[src/rtl/id_ex_stage.sv]
// ID/EX pipeline register: latches decoded fields, forwards from EX/MEM and MEM/WB
// into the ALU operands, and holds back IF/ID with a bubble on load-use hazards.
module id_ex_stage #(
    parameter int DATA_W = 32,
    parameter int REG_AW = 5
) (
    input  logic              clk_i,
    input  logic              rst_i,
    input  logic              flush_i,
    input  logic              id_valid_i,
    input  logic [2:0]        id_aluctrl_i,
    input  logic              id_alusrc_i,
    input  logic              id_regwrite_i,
    input  logic              id_memread_i,
    input  logic              id_memwrite_i,
    input  logic              id_memtoreg_i,
    input  logic              id_uses_rs1_i,
    input  logic              id_uses_rs2_i,
    input  logic [REG_AW-1:0] id_rs1_i,
    input  logic [REG_AW-1:0] id_rs2_i,
    input  logic [REG_AW-1:0] id_rd_i,
    input  logic [DATA_W-1:0] id_rdata1_i,
    input  logic [DATA_W-1:0] id_rdata2_i,
    input  logic [DATA_W-1:0] id_imm_i,
    input  logic              exmem_regwrite_i,
    input  logic [REG_AW-1:0] exmem_rd_i,
    input  logic [DATA_W-1:0] exmem_alures_i,
    input  logic              memwb_regwrite_i,
    input  logic [REG_AW-1:0] memwb_rd_i,
    input  logic [DATA_W-1:0] memwb_wdata_i,
    output logic              stall_o,
    output logic              ex_valid_o,
    output logic [2:0]        ex_aluctrl_o,
    output logic [DATA_W-1:0] ex_opa_o,
    output logic [DATA_W-1:0] ex_opb_o,
    output logic [DATA_W-1:0] ex_storedata_o,
    output logic [REG_AW-1:0] ex_rd_o,
    output logic              ex_regwrite_o,
    output logic              ex_memread_o,
    output logic              ex_memwrite_o,
    output logic              ex_memtoreg_o
);

    logic              ex_valid;
    logic [2:0]        ex_aluctrl;
    logic              ex_alusrc;
    logic              ex_regwrite;
    logic              ex_memread;
    logic              ex_memwrite;
    logic              ex_memtoreg;
    logic [REG_AW-1:0] ex_rs1;
    logic [REG_AW-1:0] ex_rs2;
    logic [REG_AW-1:0] ex_rd;
    logic [DATA_W-1:0] ex_rdata1;
    logic [DATA_W-1:0] ex_rdata2;
    logic [DATA_W-1:0] ex_imm;

    logic              load_en;
    logic              hazard_rs1;
    logic              hazard_rs2;
    logic [DATA_W-1:0] fwd_a;
    logic [DATA_W-1:0] fwd_b;

    // A load in EX whose result the ID instruction needs cannot be forwarded in time.
    assign hazard_rs1 = id_uses_rs1_i && (id_rs1_i == ex_rd);
    assign hazard_rs2 = id_uses_rs2_i && (id_rs2_i == ex_rd);
    assign stall_o    = !flush_i && id_valid_i && ex_valid && ex_memread &&
                        (ex_rd != '0) && (hazard_rs1 || hazard_rs2);

    assign load_en = !flush_i && !stall_o && id_valid_i;

    // Any rejected capture loads an all-zero bubble, which also keeps x0 indices
    // in the register so a bubble can never match a forwarding source.
    always_ff @(posedge clk_i or negedge rst_i) begin
        if (!rst_i) begin
            ex_valid    <= 1'b0;
            ex_aluctrl  <= '0;
            ex_alusrc   <= 1'b0;
            ex_regwrite <= 1'b0;
            ex_memread  <= 1'b0;
            ex_memwrite <= 1'b0;
            ex_memtoreg <= 1'b0;
            ex_rs1      <= '0;
            ex_rs2      <= '0;
            ex_rd       <= '0;
            ex_rdata1   <= '0;
            ex_rdata2   <= '0;
            ex_imm      <= '0;
        end else begin
            ex_valid    <= load_en;
            ex_aluctrl  <= load_en ? id_aluctrl_i  : '0;
            ex_alusrc   <= load_en ? id_alusrc_i   : 1'b0;
            ex_regwrite <= load_en ? id_regwrite_i : 1'b0;
            ex_memread  <= load_en ? id_memread_i  : 1'b0;
            ex_memwrite <= load_en ? id_memwrite_i : 1'b0;
            ex_memtoreg <= load_en ? id_memtoreg_i : 1'b0;
            ex_rs1      <= load_en ? id_rs1_i      : '0;
            ex_rs2      <= load_en ? id_rs2_i      : '0;
            ex_rd       <= load_en ? id_rd_i       : '0;
            ex_rdata1   <= load_en ? id_rdata1_i   : '0;
            ex_rdata2   <= load_en ? id_rdata2_i   : '0;
            ex_imm      <= load_en ? id_imm_i      : '0;
        end
    end

    // EX/MEM holds the younger result, so it takes precedence over MEM/WB.
    always_comb begin
        fwd_a = ex_rdata1;
        if (exmem_regwrite_i && (exmem_rd_i != '0) && (exmem_rd_i == ex_rs1)) begin
            fwd_a = exmem_alures_i;
        end else if (memwb_regwrite_i && (memwb_rd_i != '0) && (memwb_rd_i == ex_rs1)) begin
            fwd_a = memwb_wdata_i;
        end
    end

    always_comb begin
        fwd_b = ex_rdata2;
        if (exmem_regwrite_i && (exmem_rd_i != '0) && (exmem_rd_i == ex_rs2)) begin
            fwd_b = exmem_alures_i;
        end else if (memwb_regwrite_i && (memwb_rd_i != '0) && (memwb_rd_i == ex_rs2)) begin
            fwd_b = memwb_wdata_i;
        end
    end

    assign ex_opa_o       = fwd_a;
    assign ex_opb_o       = ex_alusrc ? ex_imm : fwd_b;
    assign ex_storedata_o = fwd_b;

    assign ex_valid_o    = ex_valid;
    assign ex_aluctrl_o  = ex_aluctrl;
    assign ex_rd_o       = ex_rd;
    assign ex_regwrite_o = ex_regwrite && ex_valid;
    assign ex_memread_o  = ex_memread  && ex_valid;
    assign ex_memwrite_o = ex_memwrite && ex_valid;
    assign ex_memtoreg_o = ex_memtoreg && ex_valid;

endmodule

[config.mk]
export PLATFORM = ihp-sg13g2
export DESIGN_NAME = id_ex_stage
export DESIGN_NICKNAME = d
export VERILOG_FILES = /design/src/rtl/id_ex_stage.sv
export SDC_FILE = /design/constraint.sdc
export NUM_CORES = 1
export LEC_CHECK = 0
export ABC_AREA = 1
export BUFFER_PORTS_ARGS = -buffer_cell sg13g2_buf_2
export CAP_MARGIN = 20
export CORE_ASPECT_RATIO = 1.25
export CORE_MARGIN = 20
export CORE_UTILIZATION = 54
export DETAILED_ROUTE_END_ITERATION = 10
export MAX_ROUTING_LAYER = Metal4
export PLACE_DENSITY = 0.88
export SETUP_SLACK_MARGIN = 0.5
export SKIP_CTS_REPAIR_TIMING = 1
export SLEW_MARGIN = 20
export SYNTH_ARGS = -nofsm -noshare
export SYNTH_HDL_FRONTEND = slang
export SYNTH_SLANG_ARGS = --single-unit
export TNS_END_PERCENT = 30
[constraint.sdc]
create_clock -name clk_i -period 2.8 [get_ports clk_i]
set_input_delay 0.28 -clock clk_i [delete_from_list [all_inputs] [get_ports clk_i]]
set_output_delay 0.28 -clock clk_i [all_outputs]
set_load 0.01 [all_outputs]
# ---- After elaboration in Yosys (flattened, before gate mapping)
# Cells that the tools add are included.
# Widths: inputs -> output; s select.
dict set report totals {
  register_bits 120
  inputBits 201
  output_inout_bits 110
  word_cells 61
}
dict set report op_classes {
  eq_ne 6
  mux 17
  n_reduce_logical 25
}
# operator n
set ops {}
lappend ops {{$mux 32} 8}
lappend ops {{$eq 5x5->1} 6}
lappend ops {{$logic_and 1x1->1} 19}
lappend ops {{$mux 5} 3}
lappend ops {{$reduce_bool 5->1} 3}
lappend ops {{$mux 1} 5}
lappend ops {{$mux 3} 1}
lappend ops {{$logic_not 1->1} 2}
lappend ops {{$logic_or 1x1->1} 1}

# ---- Logic depth before layout (Yosys ltp)
# Gate-level depths: netlist of the first run.
dict set report logic_depth {
  word_depth 10
  ltp_mapped 10
  depth_no_buf 8
}

# ---- Worst setup path before layout of the first run
# Ideal clock, no wire load.
dict set report synth_path {
  path_type {input to output}
  startpoint {input port memwb_rd_i[2]}
  endpoint {output port ex_opb_o[10]}
  arrival_ns 1.063
  required_time_ns 2.520
  path_slack_ns 1.457
  path_stages 10
  path_buffers 2
  cell_sequence {xor2_1 > nor2_1 > nor2b_2 > buf_8 > nand2_2 > buf_8 > nand2_2 > nand3_1 > nand3_1 > nand2_1}
}
dict set report synth_between {
  elab_chain_cells 6
}
# item line
set synth_rtl {}
lappend synth_rtl {{start, declared} 29} ;# input logic [REG_AW-1:0] memwb_rd_i,
lappend synth_rtl {{$reduce_bool 5->1} 120} ;# end else if (memwb_regwrite_i && (memwb_rd_i != '0) && (memwb_rd_i == ex_rs2)) begin
lappend synth_rtl {{$logic_and 1x1->1} 120}
lappend synth_rtl {{$logic_and 1x1->1 *} 120}
lappend synth_rtl {{$mux 32 *} 120}
lappend synth_rtl {{$mux 32 *} 118} ;# if (exmem_regwrite_i && (exmem_rd_i != '0) && (exmem_rd_i == ex_rs2)) begin
lappend synth_rtl {{$mux 32 *} 126} ;# assign ex_opb_o = ex_alusrc ? ex_imm : fwd_b;
lappend synth_rtl {{end, declared} 35} ;# output logic [DATA_W-1:0] ex_opb_o,
# Mark *: on every way between the ends. The rest lies on a longest branch, timed or not.

# ---- Worst setup path after layout of the first run
dict set report layout_path {
  startpoint {register ex_rs2[0]}
  endpoint {output port ex_opb_o[27]}
}
dict set report layout_between {
  elab_chain_cells 5
}
# item line
set layout_rtl {}
lappend layout_rtl {{start, declared} 52} ;# logic [REG_AW-1:0] ex_rs2;
lappend layout_rtl {{start signal, assigned} 98} ;# ex_rs2 <= load_en ? id_rs2_i : '0;
lappend layout_rtl {{$eq 5x5->1} 120}
lappend layout_rtl {{$logic_and 1x1->1} 120}
lappend layout_rtl {{$mux 32} 120}
lappend layout_rtl {{$mux 32 *} 118}
lappend layout_rtl {{$mux 32 *} 126}
# Marks and branches as above.

==> impl_metrics.yaml, run 1 <==
setup_path:
  critPathRequiredTime_ps: 2520
  critPathMaxFanout: 8
  path_cells: "xnor2_1 -> nand3_1 -> nor2b_2 -> buf_1 -> buf_1 -> nand3_1 -> nand3_1 -> nand3_1 -> nand2_1 -> buf_2"
  crit_buf_inv: 3
  crit_arrival_ps: 1870
  r2r_end: "ex_imm[5]"
  critPathKind: "reg -> out"
  worst_path_most_repeated_cell: "nand3_1"
  critPathLaunchType: "flip-flop"
  cp-end-kind: "output pin"
  r2r-start: "ex_rd_o[3]"
  cp.depth: 10
  cp_top_family: "simple AND/OR/NAND/NOR gates"
  critPathMaxStageDelay_ps: 230
  reg2reg_slack_ps: 1160
  crit_slowest_cell: "buf_1"
  rr_worst_depth: 9
clock_tree:
  htreeDepth: 5
  clock_latency_ps: 360
  clk_pin_slew_ps: 20
  cts_root_buffer: "buf_8"
  cts_max_path_buffers: 3
  cts_num_sinks: 120
  cts_buffers: 49
  cts_tree: "done"
min_path:
  hold_depth: 2
  min_path_type: "in -> reg"
  min_to: "ex_rdata2[0]"
  hold_start: "id_rdata2_i[0]"
placed_design:
  place_congestion: 0.816
  post_dp_cell_area_um2: 14800
  portBuffers: 310
  dp_worst_setup_slack_ps: 791
  dp_hpwl_um: 27300
pwr:
  pwr-share-comb: 0.084
  power_frac_seq: 0.463
  switching_power_mw: 0.899
  p_int_mw: 4.32
  leakage_nw: 464
  p_per_area_nw_per_um2: 320
  swShare: 0.172
  ir_drop_uv: 6530
  p_clk_frac: 0.453
global_routing:
  grt_usage: 0.176
  grt_pass1_wl_um: 50000
  first_global_vias: 6714
  grt_max_degree: 17
  antenna_found_initial: 0
  overflow: 0
run:
  maxCapViolCount: 0
floorplanning:
  dieArea_um2: 35800
  nWellTaps: 0
  fp-row-count: 43
  die_w_um: 173
  start_util: 0.556
  ios: 311
  die_y_um: 207
  core_um2: 21600
drt:
  wl_metal2_um: 17300
  vias: 6674
  drt.antenna.violating_nets: 0
  top_layer: "Metal4"
  wl_metal4_um: 1730
  dr.first_iter.drc_count: 427
  wl_metal3_um: 14900
  viasPerCell: 5.54
  wl_um: 33900
  drt_pre_antenna_iters: 5
  avgRoutedWirePerCell_um: 28.2
  drc: 0
layout:
  num-fill-cells: 956
  n_antenna_cell: 0
  regArea_um2: 5880
  final_cell_mix: "buf_2 (315), nor2b_1 (147), nand2_1 (139)"
  syn_to_final_growth_pct: 35.9
  nNetsFinal: 1399
  multi_input_area_um2: 5160
  drive_gt1_frac: 0.331
  postLayoutCellArea_um2: 16300
  final_common_cell: "buf_2"
sta:
  drv_fanout: 1
  fmax_mhz: 465
  hold_viol_final: 0
  worst_pin_slew_ps: 322
  fin_crit_ps: 2150
  slew_headroom: 0.872
  fin_setup_tns_ps: 0
  finalClockSkew_ps: 8.67
  maxSlewViolCount: 0
  setup_viol: 0
  grt_setup_unrepaired: "false"
  timing.final.ws_setup_ps: 650
  period_share: 0.768
logic_synthesis:
  synth_xor_area_frac: 0.0290
  synthesis.nets: 1003
  synth_simple_gate_area_frac: 0.367
  synth_area_um2: 12000
  synth_comb_area_leader: "simple AND/OR/NAND/NOR gates"
  avgSynthCellArea_um2: 15.0
  netlist_instances: 802
  seq_area_frac_synth: 0.489
  synth_cell_types: 25
  yosys_warnings: 1
  synth_compound_area_frac: 0.0330
  synthMuxAreaShare: 0
  ys_ff_latch: 120
run_status:
  outcome: "complete, but fails checks"
  violations: "fanout limit"
==> worst max-delay path by stage <==
stage	from	endpoint	slack (ps)
finish	ex_rs2[0]	ex_opb_o[27]	650
global route	ex_rs2[2]	ex_opb_o[9]	470
CTS	ex_rs2[2]	ex_opb_o[8]	580
detailed placement	memwb_rd_i[2]	ex_opb_o[3]	790
global placement	exmem_rd_i[2]	ex_opb_o[8]	810
floorplan	memwb_rd_i[2]	ex_opb_o[10]	1460
==> layer usage <==
metal   track usage  vias to the layer above
Metal1            -                     3432
Metal3        0.194                      237
Metal5            -                        -
Metal2        0.322                     3005
Metal4      0.00643                        0
==> Yosys cell counts <==
library cell / instances / area [um^2]
nor2b_1: 147 / 1330
nand2_1: 140 / 1020
dfrbpq_1: 120 / 5880
nand3_1: 101 / 916
nor2_1: 53 / 385
inv_1: 50 / 272
a22oi_1: 32 / 347
and2_1: 32 / 290
nand2_2: 31 / 337
buf_2: 21 / 191
buf_8: 15 / 354
xnor2_1: 14 / 203
buf_1: 12 / 87.1
xor2_1: 10 / 145
nor3_1: 8 / 72.6
buf_4: 4 / 58.1
a21oi_1: 2 / 18.1
nor4_1: 2 / 21.8
o21ai_1: 2 / 18.1
a21o_1: 1 / 12.7
inv_2: 1 / 7.26
inv_4: 1 / 10.9
nand2b_1: 1 / 9.07
nand3b_1: 1 / 12.7
nor2b_2: 1 / 12.7
==> power by group through the flow <==
stage	sequential (mW)	clock (mW)	combinational, mW
2_1_floorplan	2.43	0	0.213
3_3_place_gp	2.43	0	0.426
3_5_place_dp	2.43	0	0.434
4_1_cts	2.41	2.37	0.439
5_1_grt	2.42	2.46	0.477
6_report	2.41	2.36	0.439
==> flip-flops by register name (all words and copies together), names as in the netlist <==
register      cells
ex_rdata2        32
ex_rs1            5
ex_rs2            5
ex_aluctrl_o      3
ex_imm           32
ex_memtoreg       1
ex_rdata1        32
ex_memread        1
ex_rd_o           5
ex_alusrc         1
ex_memwrite       1
ex_regwrite       1
ex_valid_o        1
==> stage by stage <==
stage                util  std cells  total power [mW]  hold WS [ps]
floorplan               -        802              2.64           369
global route        0.755       1204              5.35          27.5
finish              0.755       1204              5.22          63.0
global placement    0.684       1147              2.85           432
detailed placement  0.684       1147              2.86           433
CTS                 0.755       1204              5.22          44.8
==> kinds of logic after synthesis <==
logic type	after synthesis
AOI/OAI and AO/OA	37
xor gates and xnor gates	24
DFF	120
buffers and inverters	104
and+or+nand+nor	517
==> layout make-up <==
| class | instances | share of cell area |
|---|---|---|
| clock inverters | 8 | 0.00267 |
| clock buffers | 49 | 0.0921 |
| multi-input cells | 578 | 0.316 |
| inverters | 52 | 0.0178 |
| repair buffers | 397 | 0.211 |
| flip-flops and latches | 120 | 0.360 |
No activity file was read; power rests on OpenSTA's default activity.
==> inputs of run 2 (changes only) <==
Settings changed: ABC_AREA 1 to 0, CORE_UTILIZATION 54 to 45, PLACE_DENSITY 0.88 to 0.78.
Clock period 2.8 ns to 1.8 ns, I/O delays scaled along.
==> impl_metrics.yaml, run 2 <==
logic_synthesis:
  synth_area_um2: 12100
  synth_commonest_cells: "inv_1 (158), dfrbpq_1 (120), nor2_1 (120)"
  synth.most_common_cell: "inv_1"
  synth_cell_types: 27
  yosys_warnings: 1
  synth_area_leaders: "dfrbpq_1 (49%), mux2_1 (9.7%), nor2_1 (7.2%)"
  ys_ff_latch: 120
  seq_area_frac_synth: 0.485
  synth_ff_type: "dfrbpq_1"
  netlist_instances: 773
  avgSynthCellArea_um2: 15.7
  synthesis.nets: 974
  synth.largest_area_cell: "dfrbpq_1"
  synth_top_area_share: 0.485
sta:
  fin_crit_ps: 1920
  slew_headroom: 0.888
  grt_setup_unrepaired: "true"
  finalClockSkew_ps: 9.20
  worst_pin_slew_ps: 281
  maxSlewViolCount: 0
  period_share: 1.07
  worst_hold_slack_ps: 63.4
  fmax_mhz: 521
  timing.final.ws_setup_ps: -118
  hold_viol_final: 0
  setup_viol: 40
  drv_fanout: 1
setup_path:
  cp_top_family: "compound AO/OA/AOI/OAI gates"
  worst_path_most_repeated_cell: "a221oi_1"
  critPathMaxStageDelay_ps: 240
  cp.depth: 8
  r2r_end: "ex_rdata1[10]"
  path_cells: "or2_1 -> a221oi_1 -> nand2_2 -> buf_8 -> buf_16 -> a221oi_1 -> o21ai_1 -> buf_2"
  crit_slowest_cell: "a221oi_1"
  rr_worst_depth: 8
  crit_arrival_ps: 1740
  critPathRequiredTime_ps: 1620
  crit_buf_inv: 3
  reg2reg_slack_ps: 360
  critPathLaunchType: "flip-flop"
  r2r-start: "ex_rd_o[1]"
  startpoint: "ex_rs2[2]"
  cp-end-kind: "output pin"
  critPathKind: "reg -> out"
  crit_end: "ex_opb_o[9]"
  critPathMaxFanout: 8
clock_tree:
  clock_latency_ps: 360
  cts_num_sinks: 120
  htreeDepth: 5
  cts_tree: "done"
  cts_max_path_buffers: 3
  cts_root_buffer: "buf_8"
  clk_pin_slew_ps: 30
  cts_buffers: 49
pwr:
  swShare: 0.191
  leakage_nw: 595
  pwr-share-comb: 0.124
  ir_drop_uv: 9710
  p_per_area_nw_per_um2: 417
  total_power_mw: 8.60
  power_frac_seq: 0.437
  p_int_mw: 6.96
  switching_power_mw: 1.64
  p_clk_frac: 0.439
floorplanning:
  fp-row-count: 47
  dieArea_um2: 41700
  ios: 311
  die_w_um: 187
  core_um2: 26000
  start_util: 0.466
  nWellTaps: 0
  die_y_um: 223
layout:
  nNetsFinal: 1520
  final_util: 0.793
  final_common_cell: "buf_2"
  drive_gt1_frac: 0.420
  largest_registers: "ex_imm: 32 flops, ex_rdata1: 32 flops, ex_rdata2: 32 flops"
  syn_to_final_growth_pct: 70.1
  n_antenna_cell: 0
  final_cell_mix: "buf_2 (318), inv_1 (165), dlygate4sd3_1 (119)"
drt:
  vias: 8059
  avgRoutedWirePerCell_um: 33.1
  dr.first_iter.drc_count: 695
  wl_um: 43800
  drt.antenna.violating_nets: 0
  drt_pre_antenna_iters: 5
  drc: 0
  viasPerCell: 6.08
run_status:
  outcome: "complete, but fails checks"
  violations: "fanout limit, setup timing"
placed_design:
  place_congestion: 0.771
  dp_hpwl_um: 27700
  dp_worst_setup_slack_ps: 98.6
  portBuffers: 310
global_routing:
  overflow: 0
  antenna_found_initial: 0
  grt_max_degree: 17
  first_global_vias: 6525
  grt_pass1_wl_um: 50300
  grt_usage: 0.149
min_path:
  min_path_type: "in -> async"
run:
  maxCapViolCount: 0
==> run 2: cell count changes after synthesis, sizes merged, moves of 34 or more <==
| cell | change |
|---|---|
| nand2 | -133 |
| nor2 | +67 |
| a221oi | +34 |
| nand3 | -100 |
| nor2b | -148 |
| o21ai | +61 |
| inv | +106 |
| mux2 | +65 |
==> run 2: cells by family after synthesis <==
logic type	after synthesis	synth area share
multiplexers	65	0.0973
buffers and inverters	211	0.116
XOR/XNOR	29	0.0347
AND/OR/NAND/NOR	216	0.152
AO/OA/AOI/OAI	132	0.115
flip-flops	120	0.485
==> run 2: worst min-delay path by stage <==
stage | start | endpoint | slack [ps] | depth (start not counted)
2_1_floorplan | id_aluctrl_i[0] | ex_aluctrl_o[0] | 260 | 2
3_3_place_gp | id_rd_i[0] | ex_rd_o[0] | 330 | 3
3_5_place_dp | id_rdata2_i[4] | ex_rdata2[4] | 330 | 3
4_1_cts | id_rdata1_i[17] | ex_rdata1[17] | -60 | 3
5_1_grt | rst_i | ex_rd_o[2] | 60 | 1
6_report | rst_i | ex_rd_o[2] | 60 | 1
==> run 2: metal layers <==
layer   track usage  vias up  wire length, um
Metal1            -     3683                -
Metal2        0.289     3820            23500
Metal3        0.156      556            15900
Metal4     0.000208        0             4370
Metal5            -        -                0
==> run 2: power by group through the flow <==
stage	Combinational (mW)	Sequential (mW)	Clock (mW)
final	1.07	3.76	3.78
after global routing	1.14	3.76	3.94
after CTS	0.703	3.75	3.73
after detailed placement	0.698	3.78	0
after global placement	0.684	3.78	0
after floorplan	0.300	3.77	0
==> run 2: stage by stage <==
stage          setup TNS [ps]  cell area [um^2]  instances
6_report                -1370             20600       1325
5_1_grt                 -8860             20600       1325
4_1_cts                 -8550             16900       1188
3_5_place_dp                0             15300       1131
3_3_place_gp                0             15300       1131
2_1_floorplan               0             12100        773
==> run 2: layout make-up <==
type,count,area (um^2)
inverter,158,865
clock inverter,8,43.5
multi-input combinational,442,5290
sequential,120,5890
clock buffer,49,1500
timing repair buffer,548,7010
fill,868,5400
==> inputs of run 3 (changes only) <==
Clock period 1.8 ns to 1.7 ns, I/O delays scaled along.
==> impl_metrics.yaml, run 3 (synthesis gave the netlist of run 2 again) <==
floorplanning:
  fp-row-count: 47
  start_util: 0.466
  die_w_um: 187
  ios: 311
  nWellTaps: 0
  dieArea_um2: 41700
  core_um2: 26000
  die_y_um: 223
global_routing:
  grt_usage: 0.152
  grt_max_degree: 17
  first_global_vias: 6803
  overflow: 0
  grt_pass1_wl_um: 51500
  antenna_found_initial: 0
sta:
  grt_setup_unrepaired: "true"
  maxSlewViolCount: 0
  worst_pin_slew_ps: 359
  timing.final.ws_setup_ps: -220
  slew_headroom: 0.857
  setup_viol: 95
  fin_crit_ps: 1920
  fin_setup_tns_ps: -10940
  drv_fanout: 1
  period_share: 1.13
  fmax_mhz: 521
  finalClockSkew_ps: 6.64
  hold_viol_final: 0
  worst_hold_slack_ps: 68.1
setup_path:
  cp-end-kind: "output pin"
  crit_slowest_cell: "a221oi_1"
  critPathRequiredTime_ps: 1530
  r2r_end: "ex_rdata1[17]"
  path_cells: "or2_1 -> a221oi_1 -> nand2_2 -> buf_8 -> buf_16 -> a221oi_1 -> buf_1 -> a21oi_2 -> buf_2"
  critPathKind: "reg -> out"
  critPathMaxStageDelay_ps: 260
  worst_path_most_repeated_cell: "a221oi_1"
  critPathLaunchType: "flip-flop"
  r2r-start: "ex_rd_o[4]"
  critPathMaxFanout: 8
  crit_arrival_ps: 1750
  rr_worst_depth: 8
  reg2reg_slack_ps: 170
pwr:
  total_power_mw: 9.06
  leakage_nw: 589
  ir_drop_uv: 8690
  p_per_area_nw_per_um2: 439
placed_design:
  dp_hpwl_um: 28500
  place_congestion: 0.772
  dp_worst_setup_slack_ps: 37.5
  portBuffers: 310
drt:
  drt.antenna.violating_nets: 0
  viasPerCell: 6.02
  wl_metal4_um: 4750
  wl_metal2_um: 23100
  drc: 0
  vias: 8070
  wl_metal3_um: 15700
  wl_um: 43600
  avgRoutedWirePerCell_um: 32.5
  dr.first_iter.drc_count: 645
  top_layer: "Metal4"
  drt_pre_antenna_iters: 5
layout:
  num-fill-cells: 887
  largest_registers: "ex_imm: 32 flops, ex_rdata1: 32 flops, ex_rdata2: 32 flops"
  regArea_um2: 5890
  syn_to_final_growth_pct: 70.3
  multi_input_area_um2: 5310
  final_common_cell: "buf_2"
  final_util: 0.793
  nNetsFinal: 1535
  final_cell_mix: "buf_2 (326), inv_1 (165), dlygate4sd3_1 (119)"
  drive_gt1_frac: 0.420
  n_antenna_cell: 0
clock_tree:
  clk_pin_slew_ps: 20
  cts_buffers: 49
  clock_latency_ps: 360
  htreeDepth: 5
  cts_tree: "done"
  cts_max_path_buffers: 3
  cts_num_sinks: 120
  cts_root_buffer: "buf_8"
run:
  maxCapViolCount: 0
min_path:
  min_path_type: "in -> async"
run_status:
  outcome: "complete, but fails checks"
  violations: "fanout limit, setup timing"
[run 3: cell count changes in the layout (fill, tap and decap cells not counted), moves of 3 or more]
cell | before | now
buf_1 | 55 | 67
buf_2 | 318 | 326
nor2_1 | 8 | 3
nor2_2 | 112 | 117
buf_16 | 42 | 39
buf_4 | 11 | 8
[run 3: worst max path at each step]
stage	to	from	depth (start not counted)	slack, ps
2_1_floorplan	ex_opb_o[0]	ex_rs2[2]	6	500
3_3_place_gp	ex_opa_o[11]	memwb_rd_i[1]	9	60
3_5_place_dp	ex_opa_o[16]	memwb_rd_i[4]	9	40
4_1_cts	ex_opa_o[16]	ex_rs1[1]	8	-310
5_1_grt	ex_opb_o[24]	ex_rs2[2]	8	-300
6_report	ex_storedata_o[20]	ex_rs2[2]	9	-220
[run 3: layout make-up]
| type | instances | area share |
|---|---|---|
| repair buffers | 563 | 0.340 |
| flip-flops and latches | 120 | 0.286 |
| multi-input cells | 442 | 0.257 |
| clock buffers | 49 | 0.0729 |
| inverters | 158 | 0.0419 |
| clock inverters | 8 | 0.00211 |
[run 3: stage by stage]
step | cell area (um^2) | cells
final | 20600 | 1340
after global routing | 20600 | 1340
after CTS | 17000 | 1203
after detailed placement | 15400 | 1146
after global placement | 15400 | 1144
after floorplan | 12100 | 773
[run 3: critical path, delay by kind of cell, from the launching register on]
family | cells | cell delay (ps)
AO/OA/AOI/OAI | 3 | 510
AND/OR/NAND/NOR | 2 | 260
buffers and inverters | 4 | 420
flip-flops | 1 | 200
[run 3: metal layers]
metal | track usage | vias up
Metal3 | 0.160 | 590
Metal2 | 0.294 | 3757
Metal1 | - | 3723
Metal4 | 0.00135 | 0
Metal5 | - | -
[run 3: power breakdown]
group          internal (mW)  switching (mW)
registers               3.95          0.0298
logic                  0.618           0.511
clock network           2.80            1.16
